===== src/rtl/axi_lite_pkg.sv =====
// ---------------------------------------------------------------------------
// axi_lite_pkg
// Shared types for the AXI4-Lite peripheral blocks.
//   resp_t          : AXI response codes used on bresp/rresp
//   regbank_state_t : transaction state of the register-bank slave
//   prio_t          : which side wins the next read/write contention
//   BYTE_W          : width of one byte lane selected by a strobe bit
// No ports (package only).
// ---------------------------------------------------------------------------
package axi_lite_pkg;

  localparam int BYTE_W = 8;

  typedef enum logic [1:0] {
    RESP_OKAY   = 2'b00,
    RESP_SLVERR = 2'b10
  } resp_t;

  typedef enum logic [1:0] {
    IDLE,
    RD_RESP,
    WR_RESP
  } regbank_state_t;

  typedef enum logic {
    PRIO_READ,
    PRIO_WRITE
  } prio_t;

endpackage


===== src/rtl/axi_lite_regbank_mem.sv =====
// ---------------------------------------------------------------------------
// axi_lite_regbank_mem
// DEPTH x DATA_W register storage with a byte-enable write port and a
// combinational read port. A synchronous reset loads every word with
// RESET_VAL.
// Ports:
//   aclk     in   clock
//   areset   in   synchronous active-high reset
//   wr_en    in   commit wr_data into word wr_idx this edge
//   wr_idx   in   word index of the write
//   wr_data  in   write data
//   wr_strb  in   one bit per byte lane; only set lanes are written
//   rd_idx   in   word index of the read
//   rd_data  out  contents of word rd_idx (combinational)
// ---------------------------------------------------------------------------
module axi_lite_regbank_mem
  import axi_lite_pkg::*;
#(
  parameter int                DATA_W    = 32,
  parameter int                DEPTH     = 32,
  parameter logic [DATA_W-1:0] RESET_VAL = '0
) (
  input  logic                       aclk,
  input  logic                       areset,
  input  logic                       wr_en,
  input  logic [$clog2(DEPTH)-1:0]   wr_idx,
  input  logic [DATA_W-1:0]          wr_data,
  input  logic [DATA_W/8-1:0]        wr_strb,
  input  logic [$clog2(DEPTH)-1:0]   rd_idx,
  output logic [DATA_W-1:0]          rd_data
);

  localparam int STRB_W = DATA_W / 8;

  logic [DATA_W-1:0] mem_q [DEPTH];

  always_ff @(posedge aclk) begin
    if (areset) begin
      for (int i = 0; i < DEPTH; i++) begin
        mem_q[i] <= RESET_VAL;
      end
    end else if (wr_en) begin
      for (int b = 0; b < STRB_W; b++) begin
        if (wr_strb[b]) begin
          mem_q[wr_idx][b*BYTE_W +: BYTE_W] <= wr_data[b*BYTE_W +: BYTE_W];
        end
      end
    end
  end

  assign rd_data = mem_q[rd_idx];

endmodule


===== src/rtl/axi_lite_regbank_slave.sv =====
// ---------------------------------------------------------------------------
// axi_lite_regbank_slave
// AXI4-Lite slave backed by a DEPTH x DATA_W register bank. AW and W are
// captured independently (either order), reads and writes share one
// response slot and alternate fairly when both are pending. Addresses
// beyond the bank answer SLVERR (reads return 0, writes are dropped).
// Ports:
//   aclk, areset                       clock, synchronous active-high reset
//   awaddr, awvalid, awready           write address channel
//   wdata, wstrb, wvalid, wready       write data channel
//   bresp, bvalid, bready              write response channel
//   araddr, arvalid, arready           read address channel
//   rdata, rresp, rvalid, rready       read data channel
// ---------------------------------------------------------------------------
module axi_lite_regbank_slave
  import axi_lite_pkg::*;
#(
  parameter int                ADDR_W    = 32,
  parameter int                DATA_W    = 32,
  parameter int                DEPTH     = 32,
  parameter logic [DATA_W-1:0] RESET_VAL = '0
) (
  input  logic                  aclk,
  input  logic                  areset,
  input  logic [ADDR_W-1:0]     awaddr,
  input  logic                  awvalid,
  output logic                  awready,
  input  logic [DATA_W-1:0]     wdata,
  input  logic [DATA_W/8-1:0]   wstrb,
  input  logic                  wvalid,
  output logic                  wready,
  output logic [1:0]            bresp,
  output logic                  bvalid,
  input  logic                  bready,
  input  logic [ADDR_W-1:0]     araddr,
  input  logic                  arvalid,
  output logic                  arready,
  output logic [DATA_W-1:0]     rdata,
  output logic [1:0]            rresp,
  output logic                  rvalid,
  input  logic                  rready
);

  localparam int STRB_W  = DATA_W / 8;
  localparam int IDX_LSB = $clog2(STRB_W);
  localparam int IDX_W   = $clog2(DEPTH);
  localparam logic [ADDR_W-1:0] ADDR_SPAN = ADDR_W'(DEPTH * STRB_W);

  regbank_state_t      state;
  regbank_state_t      state_next;
  prio_t               prio;
  logic                aw_held;
  logic                w_held;
  logic [ADDR_W-1:0]   aw_addr_q;
  logic [DATA_W-1:0]   w_data_q;
  logic [STRB_W-1:0]   w_strb_q;
  logic [DATA_W-1:0]   rdata_q;
  resp_t               rresp_q;
  resp_t               bresp_q;
  logic [DATA_W-1:0]   mem_rd_data;
  logic                aw_hs;
  logic                w_hs;
  logic                ar_hs;
  logic                wr_cand;
  logic                wr_grant;
  logic                ar_in_range;
  logic                aw_in_range;

  assign ar_in_range = (araddr < ADDR_SPAN);
  assign aw_in_range = (aw_addr_q < ADDR_SPAN);
  assign wr_cand     = aw_held && w_held;

  // Every handshake output is forced low during reset so nothing is accepted
  // or presented before the state has actually been cleared.
  assign awready = !areset && !aw_held && (state != WR_RESP);
  assign wready  = !areset && !w_held  && (state != WR_RESP);
  // arready depends only on state/prio/held flags, never on arvalid; a
  // write with priority blocks the read so the write wins the slot.
  assign arready = !areset && (state == IDLE) && !(wr_cand && (prio == PRIO_WRITE));

  assign aw_hs    = awvalid && awready;
  assign w_hs     = wvalid && wready;
  assign ar_hs    = arvalid && arready;
  assign wr_grant = !areset && (state == IDLE) && wr_cand && !ar_hs;

  assign rvalid = !areset && (state == RD_RESP);
  assign bvalid = !areset && (state == WR_RESP);
  assign rdata  = areset ? '0 : rdata_q;
  assign rresp  = areset ? RESP_OKAY : rresp_q;
  assign bresp  = areset ? RESP_OKAY : bresp_q;

  // FSM state register
  always_ff @(posedge aclk) begin
    if (areset) begin
      state <= IDLE;
    end else begin
      state <= state_next;
    end
  end

  // FSM next-state: one outstanding transaction, released by the matching ready
  always_comb begin
    state_next = state;
    case (state)
      IDLE: begin
        if (ar_hs) begin
          state_next = RD_RESP;
        end else if (wr_grant) begin
          state_next = WR_RESP;
        end
      end
      RD_RESP: begin
        if (rready) begin
          state_next = IDLE;
        end
      end
      WR_RESP: begin
        if (bready) begin
          state_next = IDLE;
        end
      end
      default: state_next = IDLE;
    endcase
  end

  // AW/W capture; a granted write empties both holding slots
  always_ff @(posedge aclk) begin
    if (areset) begin
      aw_held   <= 1'b0;
      w_held    <= 1'b0;
      aw_addr_q <= '0;
      w_data_q  <= '0;
      w_strb_q  <= '0;
    end else if (wr_grant) begin
      aw_held <= 1'b0;
      w_held  <= 1'b0;
    end else begin
      if (aw_hs) begin
        aw_held   <= 1'b1;
        aw_addr_q <= awaddr;
      end
      if (w_hs) begin
        w_held   <= 1'b1;
        w_data_q <= wdata;
        w_strb_q <= wstrb;
      end
    end
  end

  // Whichever side wins hands priority to the other side
  always_ff @(posedge aclk) begin
    if (areset) begin
      prio <= PRIO_READ;
    end else if (ar_hs) begin
      prio <= PRIO_WRITE;
    end else if (wr_grant) begin
      prio <= PRIO_READ;
    end
  end

  // Response registers are loaded once at grant and held until the ready
  always_ff @(posedge aclk) begin
    if (areset) begin
      rdata_q <= '0;
      rresp_q <= RESP_OKAY;
      bresp_q <= RESP_OKAY;
    end else begin
      if (ar_hs) begin
        rdata_q <= ar_in_range ? mem_rd_data : '0;
        rresp_q <= ar_in_range ? RESP_OKAY : RESP_SLVERR;
      end
      if (wr_grant) begin
        bresp_q <= aw_in_range ? RESP_OKAY : RESP_SLVERR;
      end
    end
  end

  axi_lite_regbank_mem #(
    .DATA_W    (DATA_W),
    .DEPTH     (DEPTH),
    .RESET_VAL (RESET_VAL)
  ) u_mem (
    .aclk    (aclk),
    .areset  (areset),
    .wr_en   (wr_grant && aw_in_range),
    .wr_idx  (aw_addr_q[IDX_LSB +: IDX_W]),
    .wr_data (w_data_q),
    .wr_strb (w_strb_q),
    .rd_idx  (araddr[IDX_LSB +: IDX_W]),
    .rd_data (mem_rd_data)
  );

endmodule


===== config.mk =====
export PLATFORM = ihp-sg13g2
export DESIGN_NAME = axi_lite_regbank_slave
export DESIGN_NICKNAME = d
export VERILOG_FILES = /design/src/rtl/axi_lite_pkg.sv /design/src/rtl/axi_lite_regbank_mem.sv /design/src/rtl/axi_lite_regbank_slave.sv
export SDC_FILE = /design/constraint.sdc
export NUM_CORES = 2
export LEC_CHECK = 0
export ABC_CLOCK_PERIOD_IN_PS = 2000
export BUFFER_PORTS_ARGS = -buffer_cell sg13g2_buf_1
export CAP_MARGIN = 5
export CORE_ASPECT_RATIO = 0.8
export CORE_MARGIN = 17
export CORE_UTILIZATION = 51
export CTS_CLUSTER_DIAMETER = 80
export DETAILED_ROUTE_END_ITERATION = 10
export HOLD_SLACK_MARGIN = 0.1
export PLACE_DENSITY = 0.71
export SLEW_MARGIN = 20
export SYNTH_ARGS = -nofsm -noshare
export SYNTH_HDL_FRONTEND = slang
export SYNTH_SLANG_ARGS = --single-unit

===== constraint.sdc =====
create_clock -name aclk -period 2 [get_ports aclk]
set_input_delay 0.4 -clock aclk [delete_from_list [all_inputs] [get_ports aclk]]
set_output_delay 0.4 -clock aclk [all_outputs]
set_load 0.02 [all_outputs]

==> summary.md <==
| Metric | Value |
|---|---|
| Area share of the largest cell type after synthesis | `51.09%` |
| Worst setup EP type | `primary output` |
| Die width | `549.1 um` |
| Max-fanout violation count | `1` |
| Overall routing resource usage | `11.60%` |
| Endpoints failing setup | `0` |
| Full die area | `244900 um2` |
| Max Cap Viol | `0` |
| Layout cell share with drive strength beyond 1 | `8.858%` |
| Combinational Power Share | `4.2%` |
| Critical path data required time | `1.60 ns` |
| Pre-antenna DRT Iters | `5` |
| Part of the power in registers | `55.6%` |
| Worst Setup Start Kind | `input port` |
| Synth area leader | `dfrbpq_1` |
| Synth Register Bits | `1129` |
| Post-synthesis cell area | `108300 um2` |
| Post-layout util | `61.74%` |
| CP max-delay cell | `buf_1` |
| Clock tree buffer depth | `4` |
| Area of the multi-input gates | `45900 um2` |
| Unique masters post-synth | `31` |
| Drt wl/cell | `33.71 um` |
| First-pass GRT wire length | `327300 um` |
| Sequential area share after synthesis | `51.09%` |
| Vias in the first global route | `41.97k` |
| Post-synth top flop | `dfrbpq_1` |
| Clk root buf | `buf_16` |
| WP data arrival | `1.42 ns` |
| Layout Nets | `6720` |
| Hpwl dp | `168900 um` |
| Count leader, synth | `dfrbpq_1` |
| Setup CP Type | `in2out` |
| Synthesized area per cell | `22.08 um2` |
| DR vias | `39.01k` |
| Grt ovf | `0` |
| Layout area overhead | `19.80%` |
| Endpoints failing hold | `0` |
| Yosys warns | `1` |
| First DRT Iteration DRCs | `1747` |
| # port buffers | `141` |
| Critical-path cell list | `buf_1 > buf_2 > buf_8 > buf_8 > buf_1 > buf_1 > nor2b_1 > buf_1` |
| Total CTS buffers | `191` |
| Initial core utilization | `51.53%` |
| Sw Ratio | `15.58%` |
| P_sw | `8.619 mW` |
| Slowest cell delay on critical path | `0.19 ns` |
| TritonCTS clock tree | `done` |
| Actual slew at the worst max-slew pin | `0.4536 ns` |
| Crit Path Max Fanout | `8` |
| Well Taps | `0` |
| Max VDD drop | `12.01 mV` |
| Number of antenna diodes | `0` |
| Initial antenna violation count | `4` |
| Final period utilization | `90.97%` |
| Final ANT Viol Nets | `0` |
| CTS H-tree lvls | `5` |
| Mapped Cells | `4903` |
| Hold Path Class | `in2reg` |
| Failing checks | `fanout limit` |
| FMAX | `0.5497 GHz` |
| Num rows | `108` |
| Unrepaired setup endpoints after global routing | `no` |
| WL final | `223400 um` |
| Cell leakage power | `5971 nW` |
| Via density | `5.886` |
| Status | `finished with violations` |
| Storage cell area | `55310 um2` |
| Clk Latency, worst-skew pair | `0.44 ns` |
| Cell area power density | `426.5 nW/um2` |
| Synth area leaders | `dfrbpq_1 (51%), mux2_1 (18%), nor2b_1 (9.0%)` |
| Die Span Y | `446.1 um` |
| Max-slew violations | `0` |
| Core Region | `210100 um2` |
| Most Frequent Cell on Critical Path | `buf_1` |
| Final Critical Period | `1.819 ns` |
| Internal | `46.68 mW` |
| Worst slew margin relative to its limit | `81.91%` |
| Clk slew on worst S/H paths | `0.02 ns` |
| Hold Worst Slack | `0.2119 ns` |
| Top post-synthesis cells by count | `dfrbpq_1 (1129), nor2b_1 (1070), mux2_1 (1060), buf_1 (326), mux4_1 (254)` |
| Clock Power Share | `40.1%` |
| I/O pins | `148` |
| Total negative slack | `0 ns` |
| GPL Wtd Cong | `0.4931` |
| Number of clock sinks | `1129` |
| Pin count of the biggest net entering global routing | `17` |
| Clk_skew | `0.02771 ns` |
| Fillers | `9836` |
| DRC errors left | `0` |
[sequential cells by signal (all words and copies together), names as in the netlist]
signal / count
rdata_q: 32
w_data_q: 32
w_strb_q: 4
aw_held: 1
aw_addr_q: 30
state: 2
bresp_q: 1
u_mem.mem_q: 1024
prio: 1
w_held: 1
rresp_q: 1
[cells in the final DEF (no fill, tap or decap), types with 82 or more instances in the layout]
cell type  Yosys  routed
mux4_1       254     254
nor2b_1     1070    1070
buf_2         62     101
nand2_1      253     253
buf_1        326     622
dfrbpq_1    1129    1129
nor2_1        82      82
mux2_1      1060    1060
tiehi          1    1129
and2_2       120     120
buf_16        14     254
[final timing paths]
check                                   start            endpoint  slack [ns]  cells past startpoint
worst max-delay path                   areset            rdata[6]        0.18                      8
worst min-delay path                 wdata[0]         w_data_q[0]        0.21                      3
worst max register to register  aw_addr_q[27]  u_mem.mem_q[31][0]        0.24                      9
worst min register to register   aw_addr_q[7]        aw_addr_q[7]        0.30                      2
[worst max-delay path, delay by kind of cell]
family	cells	cell delay (ns)
buf+inv	7	0.91
simple gates	1	0.09
[power by group through the flow]
| stage | logic (mW) | registers [mW] | clock network (mW) |
|---|---|---|---|
| CTS | 2.29 | 30.8 | 22.2 |
| finish | 2.35 | 30.8 | 22.2 |
| detailed placement | 2.21 | 31.0 | 0 |
| global route | 2.53 | 30.8 | 23.1 |
| floorplan | 1.51 | 30.9 | 0 |
| global placement | 2.20 | 31.0 | 0 |
[through the flow]
step | power [mW] | instances | setup WS [ns] | cell area [um2]
2_1_floorplan | 32.45 | 6032 | 0.3876 | 116400
3_3_place_gp | 33.21 | 6354 | -0.1096 | 119200
3_5_place_dp | 33.22 | 6354 | -0.1162 | 119200
4_1_cts | 55.30 | 6620 | 0.1214 | 129500
5_1_grt | 56.41 | 6627 | 0.007896 | 129700
6_report | 55.30 | 6627 | 0.1807 | 129700
[routing by layer]
metal | vias up | wire length [um] | track usage (%)
Metal5 | - | 283 | 0.03559
Metal4 | 10 | 4185 | 0.1380
Metal3 | 558 | 107300 | 20.36
Metal2 | 18240 | 111600 | 26.43
Metal1 | 20200 | - | -
[logic make-up after synthesis]
group | after synthesis | synth area share, %
and+or+nand+nor | 1737 | 14.36
muxes | 1314 | 26.71
DFF | 1129 | 51.09
buffers and inverters | 567 | 6.510
AOI/OAI and AO/OA | 154 | 1.317
other | 2 | 0.01341
[final cells by class]
cell class | count | area share (%)
clock buffer | 206 | 7.205
clock inverter | 1 | 0.004197
sequential | 1129 | 42.65
multi-input combinational | 3205 | 35.39
inverter | 14 | 0.05876
tie | 1131 | 6.329
timing repair buffer | 941 | 8.364
[timing repair]
item | 4_1_cts | 5_1_grt
hold buffers | 59 | 6
setup buffers | 0 | 1
endpoints found under the setup margin | 0 | 105
gates resized for setup | 0 | 4
endpoints found under the hold margin | 59 | 6
Power figures use the tool's default switching activity.
